File: config.mk
export PLATFORM = ihp-sg13g2
export DESIGN_NAME = pipe_phy_detect_responder
export DESIGN_NICKNAME = d
export VERILOG_FILES = /design/src/rtl/pipe_phy_detect_responder.sv
export SDC_FILE = /design/constraint.sdc
export NUM_CORES = 1
export LEC_CHECK = 0
export ABC_AREA = 1
export BUFFER_PORTS_ARGS = -buffer_cell sg13g2_buf_2
export CAP_MARGIN = 10
export CORE_AREA = 24 24 91 94
export CTS_BUF_LIST = sg13g2_buf_2
export DETAILED_ROUTE_END_ITERATION = 8
export DIE_AREA = 0 0 115 118
export PLACE_DENSITY = 0.81
export SETUP_SLACK_MARGIN = 0.02
export SLEW_MARGIN = 20
export SYNTH_ARGS = -nofsm -noshare
export SYNTH_HDL_FRONTEND = slang
export SYNTH_SLANG_ARGS = --single-unit
File: constraint.sdc
create_clock -name pclk -period 1.3 [get_ports pclk]
set_input_delay 0.39 -clock pclk [delete_from_list [all_inputs] [get_ports pclk]]
set_output_delay 0.39 -clock pclk [all_outputs]
set_load 0.005 [all_outputs]
File: src/rtl/pipe_phy_detect_responder.sv
// rtl/pipe_phy_detect_responder.sv - behavioural PIPE PHY answering reset, receiver-detect and PowerDown handshakes
module pipe_phy_detect_responder #(
    parameter int RESET_LATENCY  = 4,
    parameter int DETECT_LATENCY = 8,
    parameter int PD_LATENCY     = 5
) (
    input  logic       pclk,
    input  logic       reset,
    input  logic       TxDetectRx_Loopback,
    input  logic [3:0] PowerDown,
    input  logic       TxElecIdle,
    input  logic       rx_present,
    output logic       PhyStatus,
    output logic [2:0] RxStatus,
    output logic       RxElecIdle,
    output logic [3:0] pd_current,
    output logic       loopback_active,
    output logic       pd_error
);

    localparam int MAX_LAT_A = (RESET_LATENCY > DETECT_LATENCY) ? RESET_LATENCY : DETECT_LATENCY;
    localparam int MAX_LAT   = (MAX_LAT_A > PD_LATENCY) ? MAX_LAT_A : PD_LATENCY;
    localparam int CNT_W     = $clog2(MAX_LAT + 1);

    localparam logic [CNT_W-1:0] CNT_MAX = CNT_W'(MAX_LAT);
    localparam logic [CNT_W-1:0] RST_CNT = CNT_W'(RESET_LATENCY);
    localparam logic [CNT_W-1:0] DET_CNT = CNT_W'(DETECT_LATENCY);
    localparam logic [CNT_W-1:0] PD_CNT  = CNT_W'(PD_LATENCY);

    localparam logic [3:0] PD_P0 = 4'b0000;
    localparam logic [3:0] PD_P1 = 4'b0010;
    localparam logic [3:0] PD_P2 = 4'b0011;

    typedef enum logic [2:0] {
        RST_WAIT,
        IDLE,
        DETECT,
        DET_HOLD,
        PD_CHANGE
    } state_t;

    state_t           state_q, state_d;
    logic [CNT_W-1:0] cnt_q, cnt_d, cnt_inc;
    logic [3:0]       target_q, target_d;
    logic             phy_q, phy_d;
    logic [2:0]       rxs_q, rxs_d;
    logic             rxei_q, rxei_d;
    logic [3:0]       pd_cur_q, pd_cur_d;
    logic             lb_q, lb_d;
    logic             perr_q, perr_d;
    logic             inv_seen_q, inv_seen_d;
    logic [3:0]       inv_val_q, inv_val_d;

    always_ff @(posedge pclk or posedge reset) begin
        if (reset) begin
            state_q    <= RST_WAIT;
            cnt_q      <= '0;
            target_q   <= PD_P1;
            phy_q      <= 1'b1;
            rxs_q      <= 3'b000;
            rxei_q     <= 1'b1;
            pd_cur_q   <= PD_P1;
            lb_q       <= 1'b0;
            perr_q     <= 1'b0;
            inv_seen_q <= 1'b0;
            inv_val_q  <= 4'b0000;
        end else begin
            state_q    <= state_d;
            cnt_q      <= cnt_d;
            target_q   <= target_d;
            phy_q      <= phy_d;
            rxs_q      <= rxs_d;
            rxei_q     <= rxei_d;
            pd_cur_q   <= pd_cur_d;
            lb_q       <= lb_d;
            perr_q     <= perr_d;
            inv_seen_q <= inv_seen_d;
            inv_val_q  <= inv_val_d;
        end
    end

    always_comb begin
        state_d    = state_q;
        cnt_d      = cnt_q;
        target_d   = target_q;
        phy_d      = 1'b0;
        rxs_d      = 3'b000;
        pd_cur_d   = pd_cur_q;
        perr_d     = 1'b0;
        inv_seen_d = inv_seen_q;
        inv_val_d  = inv_val_q;
        cnt_inc    = (cnt_q == CNT_MAX) ? cnt_q : cnt_q + CNT_W'(1);

        // A valid PowerDown value re-arms the invalid-request reporting.
        if (PowerDown <= PD_P2) begin
            inv_seen_d = 1'b0;
        end

        case (state_q)
            RST_WAIT: begin
                if (cnt_q == RST_CNT) begin
                    state_d = IDLE;
                    cnt_d   = '0;
                end else begin
                    phy_d = 1'b1;
                    cnt_d = cnt_inc;
                end
            end
            IDLE: begin
                if (PowerDown != pd_cur_q) begin
                    if (PowerDown > PD_P2) begin
                        perr_d     = !inv_seen_q || (PowerDown != inv_val_q);
                        inv_seen_d = 1'b1;
                        inv_val_d  = PowerDown;
                    end else begin
                        target_d = PowerDown;
                        cnt_d    = CNT_W'(1);
                        state_d  = PD_CHANGE;
                    end
                end else if (TxDetectRx_Loopback && (pd_cur_q == PD_P1)) begin
                    cnt_d   = CNT_W'(1);
                    state_d = DETECT;
                end
            end
            DETECT: begin
                // Dropping the request aborts even on the would-be final cycle.
                if (!TxDetectRx_Loopback) begin
                    state_d = IDLE;
                end else if (cnt_q == DET_CNT) begin
                    phy_d   = 1'b1;
                    rxs_d   = rx_present ? 3'b011 : 3'b000;
                    state_d = DET_HOLD;
                end else begin
                    cnt_d = cnt_inc;
                end
            end
            DET_HOLD: begin
                if (!TxDetectRx_Loopback) begin
                    state_d = IDLE;
                end
            end
            PD_CHANGE: begin
                if (cnt_q == PD_CNT) begin
                    pd_cur_d = target_q;
                    phy_d    = 1'b1;
                    state_d  = IDLE;
                end else begin
                    cnt_d = cnt_inc;
                end
            end
            default: state_d = RST_WAIT;
        endcase

        lb_d   = (state_d == IDLE) && TxDetectRx_Loopback && (pd_cur_d == PD_P0);
        rxei_d = (pd_cur_d != PD_P0) || TxElecIdle || (state_d == RST_WAIT);
    end

    assign PhyStatus       = phy_q;
    assign RxStatus        = rxs_q;
    assign RxElecIdle      = rxei_q;
    assign pd_current      = pd_cur_q;
    assign loopback_active = lb_q;
    assign pd_error        = perr_q;

endmodule

==> impl_metrics.csv, run 1 <==
group,metric,value,unit
setup_path,worstPathMaxFanout,7,
detailed_routing,dr.first_iter.drc_count,88,
clocking,cts-buffers-inserted,5,
power,cellInternalPower,0.001804,W
detailed_routing,detail_route.first_pass.iterations,4,
clocking,cts.root.buffer_cell,"sg13g2_buf_2",
power,netSwitchingPower,0.0007191,W
power,peakVddDrop,0.005007,V
detailed_routing,detail_route.vias_per_cell,5.616,
setup_path,critical_path.startpoint_type,"flop",
setup_path,timing.rr.start,"state_q[0]$_DFF_PP0_",
logic_synthesis,post_synthesis_cell_area,0.002517,mm^2
logic_synthesis,synth_area_leaders,"sg13g2_dfrbpq_1, sg13g2_nand2_1, sg13g2_inv_1",
power,finalPower,0.002523,W
final_layout,filler_cell_count,241,
sta,report.final.slew_viol_count,0,
logic_synthesis,post_synth_inst_count,173,
final_layout,mostFrequentLayoutCells,"sg13g2_nand2_1, sg13g2_inv_1, sg13g2_dfrbpq_1, sg13g2_buf_2, sg13g2_nor2_1",
power,share_clk_of_total_power,9.6,%
flow_run,max-cap-violations,0,
clocking,clk_latency,200,ps
logic_synthesis,synth.top_cell.area_share,48.67,%
detailed_routing,routed_wl,4.362,mm
die,die_w,115,um
die,height_of_the_die,118,um
power,power.leakage,106.1,nW
final_layout,layout.cells.most_common,"sg13g2_nand2_1",
die,core,0.004287,mm^2
power,power.share.switching,28.50,%
sta,max_slew.worst_pin.slew,258.4,ps
logic_synthesis,yosys.area.top_type,"sg13g2_dfrbpq_1",
clocking,cts_max_path_buffers,2,
hold_path,hold_start,"target_q[2]$_DFFE_PP0P_",
die,taps,0,
setup_path,timing.setup.critical_path_class,"reg -> reg",
global_routing,grt_start_max_net_pins,9,
place,portBuffers,18,
setup_path,crit_required,1380,ps
die,placement_rows,17,
sta,finalClockSkew,14.36,ps
clocking,post_cts.resized_instances,0,
sta,finalCriticalPeriod,1161,ps
setup_path,end_kind,"flop",
die,ioPinCount,20,
global_routing,grt_pass1_wl,7.077,mm
sta,share_of_the_cycle_needed_by_the_critical_path_after_routing,89.28,%
power,p_seq_share,60.7,%
clocking,cts_hold_buf,0,
power,power_per_cell_area,913.0,mW/mm^2
place,gpl.final_weighted_congestion,0.4636,
final_layout,antenna_fix_cells,0,
detailed_routing,final_antenna_net_count,0,
hold_path,hold_path.class,"reg -> reg",
logic_synthesis,postSynthAreaPerCell,14.55,um^2
place,dp_worst_setup_slack,-11.52,ps
place,hpwl_dp,3.572,mm
sta,unrepaired_setup_endpoints_after_global_routing,"false",
die,initial_utilization,58.70,%
detailed_routing,dr_total_vias,1140,
final_layout,drive_gt1_share,21.18,%
logic_synthesis,yosysWarningCount,1,
clocking,cts.repair_timing.setup_buffer_count,0,
final_layout,synthToLayoutAreaGrowth,9.805,%
global_routing,grt_use_total,4.759,%
sta,setup_viol,0,
clocking,cts_tree,"built",
sta,hold_violations,0,
sta,worst_slew_margin_rel,89.70,%
detailed_routing,post-route-drc-count,0,
logic_synthesis,synth_nets,182,
sta,timing.final.ws_setup,139.4,ps
sta,max_fanout_violation_count,0,
detailed_routing,routed_wire_length_per_instance,21.49,um
setup_path,critical_path_arrival,1240,ps
setup_path,crit_start,"state_q[0]$_DFF_PP0_",
global_routing,number_of_antenna_violations_at_the_first_check_in_global_routing,0,
logic_synthesis,postSynthRegisterBits,25,
logic_synthesis,synth_top_flop_cell,"sg13g2_dfrbpq_1",
clocking,cts_max_level,2,
clocking,clock_sinks,25,
run_status,run_status,"finished, final reports clean",
final_layout,design.final.nets,211,
global_routing,grt_pass1_vias,1185,
power,combinationalPowerShare,29.7,%
global_routing,global_route.overflow_total,0,
final_layout,finalCoreUtilization,64.45,%
sta,achievable-frequency,861.6,MHz
die,area_of_the_die,0.01357,mm^2
clocking,clock_pin_slew_of_the_registers_on_the_worst_case_setup_and_hold_paths,70,ps
logic_synthesis,ys_types,26,
logic_synthesis,seq_area_frac_synth,48.67,%
metrics by stage:
step | cell area, um^2 | std cells | TNS [ps] | hold slack, ps
2_1_floorplan | 2517 | 173 | 0 | 256.2
3_3_place_gp | 2702 | 195 | 0 | 268.7
3_5_place_dp | 2702 | 195 | -19.50 | 270.1
4_1_cts | 2763 | 203 | 0 | 291.5
5_1_grt | 2763 | 203 | 0 | 304.1
6_report | 2763 | 203 | 0 | 288.5
worst max-delay path, stage by stage (launching register included):
cell and delay [ps]:
sg13g2_dfrbpq_1 250, sg13g2_inv_4 50, sg13g2_nor3_2 210, sg13g2_nand3b_1 230, sg13g2_buf_1 180, sg13g2_nand2_1 70, sg13g2_o21ai_1 50
power groups by stage:
| stage | logic, W | clock network, W | registers, W |
|---|---|---|---|
| finish | 0.000750 | 0.000241 | 0.00153 |
| CTS | 0.000751 | 0.000250 | 0.00153 |
| global placement | 0.000709 | 0 | 0.00154 |
| global route | 0.000848 | 0.000280 | 0.00155 |
| floorplan | 0.000560 | 0 | 0.00151 |
| detailed placement | 0.000751 | 0 | 0.00155 |
area by class of cell:
cell class                      instances  area, um^2  share of cell area, %
Multi-Input combinational cell        117        1098                  39.72
Inverter                               27       157.9                  5.712
Clock inverter                          3       16.33                 0.5909
Timing Repair Buffer                   25       214.1                  7.748
Tie cell                                1       7.258                 0.2626
Clock buffer                            5       45.36                  1.641
Sequential cell                        25        1225                  44.32
cell families (layout without fill, tap and decap cells):
logic type	after synthesis	count (layout)	share of synthesized area, %
compound gates	19	19	7.785
simple gates	89	89	30.50
mux	1	1	0.7210
other cells	1	1	0.2884
flops	25	25	48.67
buf+inv	30	60	7.426
xor+xnor	8	8	4.614
registers in the layout (all words and copies together), names as in the netlist, 3 cells and up:
name,count
cnt_q,4
pd_current,4
inv_val_q,4
target_q,4
state_q,3
cells in the mapped netlist, types with 3 or more instances:
library cell / count
sg13g2_nand2_1: 38
sg13g2_dfrbpq_1: 25
sg13g2_inv_1: 23
sg13g2_nor2_1: 16
sg13g2_o21ai_1: 9
sg13g2_nand3_1: 8
sg13g2_nand2_2: 6
sg13g2_a21oi_1: 5
sg13g2_nor2_2: 5
sg13g2_nor2b_1: 5
sg13g2_xnor2_1: 4
sg13g2_xor2_1: 4
sg13g2_inv_2: 3
sg13g2_nand3b_1: 3
sg13g2_nor3_1: 3
sg13g2_nor3_2: 3
worst paths after layout:
check	endpoint	slack, ps	depth (start not counted)
max	inv_val_q[2]$_DFFE_PP0P_	140	6
min	target_q[2]$_DFFE_PP0P_	290	1
max reg2reg	inv_val_q[2]$_DFFE_PP0P_	140	6
min reg2reg	target_q[2]$_DFFE_PP0P_	290	1
max in group asynchronous	inv_val_q[2]$_DFFE_PP0P_	470	3
min in group asynchronous	cnt_q[2]$_DFFE_PP0P_	530	2
layer usage:
layer | vias up | routed length (um) | GRT usage, % | part of all wire (%)
Metal5 | - | 0 | 0 | 0
Metal4 | 0 | 186 | 0.06845 | 4.3
Metal1 | 619 | - | - | -
Metal2 | 490 | 2442 | 12.49 | 56
Metal3 | 31 | 1733 | 7.011 | 40
No activity file was read; power rests on OpenSTA's default activity.
==> run 2: changes to the inputs <==
--- a/config.mk
+++ b/config.mk
@@ -8,11 +8,11 @@
 export ABC_AREA = 1
 export BUFFER_PORTS_ARGS = -buffer_cell sg13g2_buf_2
 export CAP_MARGIN = 10
-export CORE_AREA = 24 24 91 94
+export CORE_AREA = 24 24 126 129
 export CTS_BUF_LIST = sg13g2_buf_2
 export DETAILED_ROUTE_END_ITERATION = 8
-export DIE_AREA = 0 0 115 118
-export PLACE_DENSITY = 0.81
+export DIE_AREA = 0 0 150 153
+export PLACE_DENSITY = 0.4
 export SETUP_SLACK_MARGIN = 0.02
 export SLEW_MARGIN = 20
 export SYNTH_ARGS = -nofsm -noshare
==> constraint.sdc (replaced) <==
create_clock -name pclk -period 1.3 [get_ports pclk]
set_input_delay 0 -clock pclk [delete_from_list [all_inputs] [get_ports pclk]]
set_output_delay 0 -clock pclk [all_outputs]
set_load 0.005 [all_outputs]
==> run 2 against run 1 <==
Compared with the run above:
- power is 0.35% higher
- sequential share of layout area is 1.3 points lower
- utilization is 37 points lower
- global-route usage is 1.7 points lower
==> impl_metrics.csv, run 2 (synthesis gave the netlist of run 1 again) <==
group,metric,value,unit
global_routing,grt_pass1_vias,1210,
sta,worst_slew_margin_rel,90.27,%
clocking,cts.root.buffer_cell,"sg13g2_buf_2",
place,place_inst,196,
setup_path,largest_delay_contributor_family_on_the_critical_path,"simple AND/OR/NAND/NOR gates",
final_layout,layoutNonFillerInstCount,209,
setup_path,worst_path_max_delay_cell,"sg13g2_dfrbpq_1",
clocking,cts_max_path_buffers,2,
sta,share_of_the_cycle_needed_by_the_critical_path_after_routing,87.40,%
power,power_per_cell_area,889.3,mW/mm^2
detailed_routing,routed_wire_length_per_instance,22.92,um
power,combinationalPowerShare,29.6,%
final_layout,finalCoreUtilization,27.41,%
setup_path,worstPathMaxFanout,5,
die,initial_utilization,24.23,%
sta,max_fanout_violation_count,0,
setup_path,critical_path_arrival,1250,ps
place,portBuffers,18,
global_routing,grt_pass1_wl,7.653,mm
final_layout,mostFrequentLayoutCells,"sg13g2_nand2_1, sg13g2_inv_1, sg13g2_dfrbpq_1, sg13g2_buf_2, sg13g2_nor2_1",
detailed_routing,post-route-drc-count,0,
clocking,cts-buffers-inserted,5,
clocking,cts_max_level,2,
power,netSwitchingPower,0.0007161,W
place,hpwl_dp,3.791,mm
power,share_clk_of_total_power,10.3,%
power,p_seq_share,60.1,%
sta,max_slew.worst_pin.slew,244.1,ps
place,dp_worst_setup_slack,153.7,ps
setup_path,crit_required,1410,ps
global_routing,global_route.overflow_total,0,
detailed_routing,metal2_layer_wirelength_in_the_final_routing,2.699,mm
sta,tns,0,ps
die,placement_rows,27,
detailed_routing,routed-wl-metal3,2.044,mm
sta,finalCriticalPeriod,1136,ps
detailed_routing,final_antenna_net_count,0,
die,area_of_the_die,0.02295,mm^2
die,die_w,150,um
hold_path,hold_path.class,"in -> reg",
final_layout,layout.cells.most_common,"sg13g2_nand2_1",
final_layout,antenna_fix_cells,0,
setup_path,end_kind,"flop",
die,height_of_the_die,153,um
die,core,0.01039,mm^2
power,peakVddDrop,0.01144,V
flow_run,max-cap-violations,0,
clocking,clk_latency,220,ps
place,cell_area_reported_after_detailed_placement,0.002709,mm^2
detailed_routing,detail_route.vias_per_cell,5.445,
setup_path,path_cells,"inv_4, nor3_2, buf_1, nand3_1, nand2_1, inv_1, nand2_2, nand2_1, nand2_1",
clocking,clock_sinks,25,
final_layout,synthToLayoutAreaGrowth,13.12,%
sta,hold_violations,0,
detailed_routing,dr.first_iter.drc_count,66,
setup_path,critical_path.most_common_cell,"sg13g2_nand2_1",
clocking,cts_tree,"built",
die,taps,0,
clocking,clock_pin_slew_of_the_registers_on_the_worst_case_setup_and_hold_paths,80,ps
setup_path,timing.setup.critical_path_class,"reg -> reg",
power,cellInternalPower,0.001815,W
final_layout,design.final.nets,217,
final_layout,drive_gt1_share,21.53,%
sta,unrepaired_setup_endpoints_after_global_routing,"false",
power,power.share.switching,28.29,%
sta,achievable-frequency,880.1,MHz
sta,timing.final.ws_setup,163.8,ps
detailed_routing,route.metal4.wl,47,um
detailed_routing,detail_route.first_pass.iterations,4,
setup_path,peak_per_stage_delay_on_the_critical_path,260,ps
run_status,run_status,"finished, final reports clean",
setup_path,crit_buf_inv,3,
final_layout,final_design_area_no_fill,0.002847,mm^2
place,gpl.final_weighted_congestion,0.4411,
die,ioPinCount,20,
sta,report.final.slew_viol_count,0,
global_routing,number_of_antenna_violations_at_the_first_check_in_global_routing,0,
power,power.leakage,478.3,nW
sta,finalClockSkew,5.329,ps
final_layout,filler_cell_count,733,
global_routing,grt_use_total,3.076,%
setup_path,critical_path.startpoint_type,"flop",
sta,setup_viol,0,
detailed_routing,routed_wl,4.791,mm
detailed_routing,dr_total_vias,1138,
global_routing,grt_start_max_net_pins,9,
-- run 2: cell count changes in the layout (fill, tap and decap cells not counted) --
cell,before,now
sg13g2_buf_2,23,25
sg13g2_dlygate4sd3_1,0,4
-- run 2: metrics by stage --
stage	hold WS (ps)	power [W]
4_1_cts	0.9627	0.002552
3_3_place_gp	165.8	0.002313
6_report	3.732	0.002532
2_1_floorplan	81.46	0.002073
3_5_place_dp	166.1	0.002294
5_1_grt	3.257	0.002720
-- run 2: what timing repair did --
action | 4_1_cts | 5_1_grt
gates resized for setup | 0 | 1
setup buffers | 0 | 1
hold buffers | 4 | 0
setup endpoints to repair | 0 | 3
hold endpoints to repair | 5 | 0
-- run 2: layout make-up --
| class | count | area (um^2) | area share [%] |
|---|---|---|---|
| sequential | 25 | 1225 | 43.02 |
| tie | 1 | 7.258 | 0.2549 |
| multi-input combinational | 117 | 1098 | 38.56 |
| clock inverter | 3 | 16.33 | 0.5736 |
| clock buffer | 5 | 45.36 | 1.593 |
| timing repair buffer | 31 | 297.6 | 10.45 |
| inverter | 27 | 157.9 | 5.545 |
-- run 2: power by group through the flow --
stage / registers (W) / clock network (W) / logic [W]
after global placement: 0.00155 / 0 / 0.000765
final: 0.00152 / 0.000262 / 0.000750
after global routing: 0.00154 / 0.000308 / 0.000871
after detailed placement: 0.00155 / 0 / 0.000745
after CTS: 0.00152 / 0.000274 / 0.000757
after floorplan: 0.00151 / 0 / 0.000560
-- run 2: path summary, 6_finish.rpt --
check | start | end | slack [ps] | cells after the start
min | PowerDown[0] | target_q[0]$_DFFE_PP0P_ | 4 | 3
min reg2reg | target_q[3]$_DFFE_PP0P_ | target_q[3]$_DFFE_PP0P_ | 290 | 2
max in group asynchronous | reset | RxElecIdle$_DFF_PP1_ | 850 | 3
min in group asynchronous | reset | cnt_q[1]$_DFFE_PP0P_ | 140 | 2
max | state_q[0]$_DFF_PP0_ | cnt_q[3]$_DFFE_PP0P_ | 160 | 9
max reg2reg | state_q[0]$_DFF_PP0_ | cnt_q[3]$_DFFE_PP0P_ | 160 | 9
-- run 2: per-layer routing --
metal,GRT usage [%],up-vias,part of all wire [%]
Metal1,-,630,-
Metal2,7.814,496,56
Metal3,4.786,12,43
Metal4,0,0,0.98
Metal5,0,-,0
-- run 2: worst min-delay path, delay by kind of cell --
kind / cells / cell delay, ps
buf+inv: 1 / 90
simple gates: 1 / 70
compound gates: 1 / 40
==> run 3: changes to the inputs <==
--- a/config.mk
+++ b/config.mk
@@ -6,7 +6,7 @@
 export NUM_CORES = 1
 export LEC_CHECK = 0
 export ABC_AREA = 1
-export BUFFER_PORTS_ARGS = -buffer_cell sg13g2_buf_2
+export BUFFER_PORTS_ARGS = -buffer_cell sg13g2_buf_4
 export CAP_MARGIN = 10
 export CORE_AREA = 24 24 126 129
 export CTS_BUF_LIST = sg13g2_buf_2
==> constraint.sdc (replaced) <==
create_clock -name pclk -period 1.45 [get_ports pclk]
set_input_delay 0 -clock pclk [delete_from_list [all_inputs] [get_ports pclk]]
set_output_delay 0 -clock pclk [all_outputs]
set_load 0.005 [all_outputs]
==> run 3 against run 2 <==
Compared with the run above:
- critical path type unchanged
- clock power decreased by 13%
- sequential share of layout area decreased by 2.1 points
- first-iteration DRC count decreased by 21%
- power decreased by 9.6%
- count of clock-buffer cells in the layout unchanged
==> impl_metrics.csv, run 3 (synthesis gave the netlist of run 1 again) <==
group,metric,value,unit
run_status,run_status,"finished, final reports clean",
final_layout,layout.cells.most_common,"sg13g2_nand2_1",
setup_path,crit_buf_inv,2,
place,dp_worst_setup_slack,232.3,ps
detailed_routing,detail_route.vias_per_cell,5.194,
place,gpl.final_weighted_congestion,0.4419,
sta,report.final.slew_viol_count,0,
die,die_w,150,um
detailed_routing,dr.first_iter.drc_count,52,
place,hpwl_dp,3.695,mm
clocking,cts-buffers-inserted,5,
final_layout,mostFrequentLayoutCells,"sg13g2_nand2_1, sg13g2_inv_1, sg13g2_dfrbpq_1, sg13g2_buf_4, sg13g2_nor2_1",
clocking,cts_tree,"built",
setup_path,largest_delay_contributor_family_on_the_critical_path,"simple AND/OR/NAND/NOR gates",
final_layout,filler_cell_count,716,
final_layout,antenna_fix_cells,0,
setup_path,timing.setup.critical_path_class,"reg -> reg",
sta,timing.final.ws_setup,152.9,ps
final_layout,seqCellArea,0.001225,mm^2
clocking,cts.repair_timing.setup_buffer_count,0,
detailed_routing,routed_wl,4.674,mm
clocking,cts_max_path_buffers,2,
detailed_routing,routed-wl-metal3,1.847,mm
setup_path,path_cells,"inv_1, nor2_1, nand2_2, nor2_1, and3_1, dlygate4sd3_1",
sta,unrepaired_setup_endpoints_after_global_routing,"false",
detailed_routing,metal2_layer_wirelength_in_the_final_routing,2.760,mm
setup_path,worstPathMaxFanout,4,
die,initial_utilization,24.23,%
final_layout,multi_input_area,0.001101,mm^2
global_routing,grt_pass1_wl,7.675,mm
sta,achievable-frequency,770.9,MHz
global_routing,grt_use_total,3.050,%
sta,hold_violations,0,
detailed_routing,routed_wire_length_per_instance,22.15,um
die,core,0.01039,mm^2
sta,finalClockSkew,3.675,ps
die,height_of_the_die,153,um
detailed_routing,post-route-drc-count,0,
global_routing,grt_pass1_vias,1204,
detailed_routing,detail_route.first_pass.iterations,4,
global_routing,grt_start_max_net_pins,9,
setup_path,peak_per_stage_delay_on_the_critical_path,350,ps
setup_path,reg2reg_slack,150,ps
power,power_per_cell_area,764.1,mW/mm^2
final_layout,drive_gt1_share,20.85,%
power,peakVddDrop,0.006264,V
place,portBuffers,18,
clocking,cts_max_level,2,
hold_path,hold_path.class,"in -> async",
die,area_of_the_die,0.02295,mm^2
global_routing,number_of_antenna_violations_at_the_first_check_in_global_routing,0,
die,placement_rows,27,
power,power.leakage,474.3,nW
detailed_routing,dr_total_vias,1096,
final_layout,synthToLayoutAreaGrowth,19.03,%
setup_path,critical_path.most_common_cell,"sg13g2_nor2_1",
setup_path,end_kind,"flop",
setup_path,critical_path_arrival,1400,ps
flow_run,max-cap-violations,0,
sta,finalCriticalPeriod,1297,ps
die,ioPinCount,20,
setup_path,worst_path_max_delay_cell,"sg13g2_dlygate4sd3_1",
power,finalPower,0.002289,W
detailed_routing,final_antenna_net_count,0,
sta,tns,0,ps
clocking,clock_sinks,25,
sta,setup_viol,0,
sta,worst_slew_margin_rel,88.94,%
clocking,clock_pin_slew_of_the_registers_on_the_worst_case_setup_and_hold_paths,80,ps
clocking,clk_latency,210,ps
sta,max_fanout_violation_count,0,
clocking,cts.root.buffer_cell,"sg13g2_buf_2",
die,taps,0,
setup_path,critical_path.startpoint_type,"flop",
detailed_routing,route.metal4.wl,65,um
final_layout,design.final.nets,219,
sta,share_of_the_cycle_needed_by_the_critical_path_after_routing,89.46,%
global_routing,global_route.overflow_total,0,
setup_path,crit_required,1550,ps
sta,max_slew.worst_pin.slew,277.2,ps
[run 3: per-layer routing]
layer | track usage [%] | vias to the layer above | share of wire [%]
Metal1 | - | 636 | -
Metal2 | 7.932 | 454 | 59
Metal3 | 4.506 | 6 | 40
Metal4 | 0.1175 | 0 | 1.4
Metal5 | 0 | - | 0
[run 3: what timing repair did]
item                                    CTS  global route
hold endpoints to repair                 10             0
hold buffers                              8             0
gates resized for setup                   0             1
endpoints found under the setup margin    0             1
[run 3: final timing paths]
| path | from | to | cells past startpoint |
|---|---|---|---|
| setup / recovery | state_q[1]$_DFF_PP0_ | RxStatus[0]$_DFF_PP0_ | 6 |
| hold / removal | reset | state_q[1]$_DFF_PP0_ | 2 |
| setup reg to reg | state_q[1]$_DFF_PP0_ | RxStatus[0]$_DFF_PP0_ | 6 |
| hold reg to reg | target_q[2]$_DFFE_PP0P_ | target_q[2]$_DFFE_PP0P_ | 1 |
| max in group asynchronous | reset | inv_val_q[3]$_DFFE_PP0P_ | 3 |
| min in group pclk | target_q[2]$_DFFE_PP0P_ | target_q[2]$_DFFE_PP0P_ | 1 |
[run 3: metrics by stage]
| stage | util [%] | cells | hold WS (ps) | cell area (um^2) |
|---|---|---|---|---|
| finish | 28.84 | 211 | 112.8 | 2996 |
| global route | 28.84 | 211 | 123.5 | 2996 |
| CTS | 28.81 | 211 | 127.8 | 2992 |
| detailed placement | 26.96 | 195 | 167.4 | 2800 |
| global placement | 26.96 | 195 | 171.5 | 2800 |
| floorplan | - | 173 | 81.46 | 2517 |
[run 3: layout make-up]
| type | count | area share [%] |
|---|---|---|
| Clock buffer | 5 | 1.514 |
| Clock inverter | 3 | 0.5451 |
| Inverter | 27 | 5.270 |
| Multi-Input combinational cell | 117 | 36.77 |
| Sequential cell | 25 | 40.88 |
| Tie cell | 1 | 0.2423 |
| Timing Repair Buffer | 33 | 14.78 |
[run 3: power by group]
part	internal [W]	switching, W
clock	0.0000758	0.000153
sequential	0.00125	0.000114
combinational	0.000327	0.000370
total	0.00165	0.000637
[run 3: worst register-to-register path: stages, from the launching register on]
cell	delay, ps
sg13g2_dfrbpq_1	250
sg13g2_inv_1	60
sg13g2_nor2_1	130
sg13g2_nand2_2	100
sg13g2_nor2_1	140
sg13g2_and3_1	140
sg13g2_dlygate4sd3_1	350
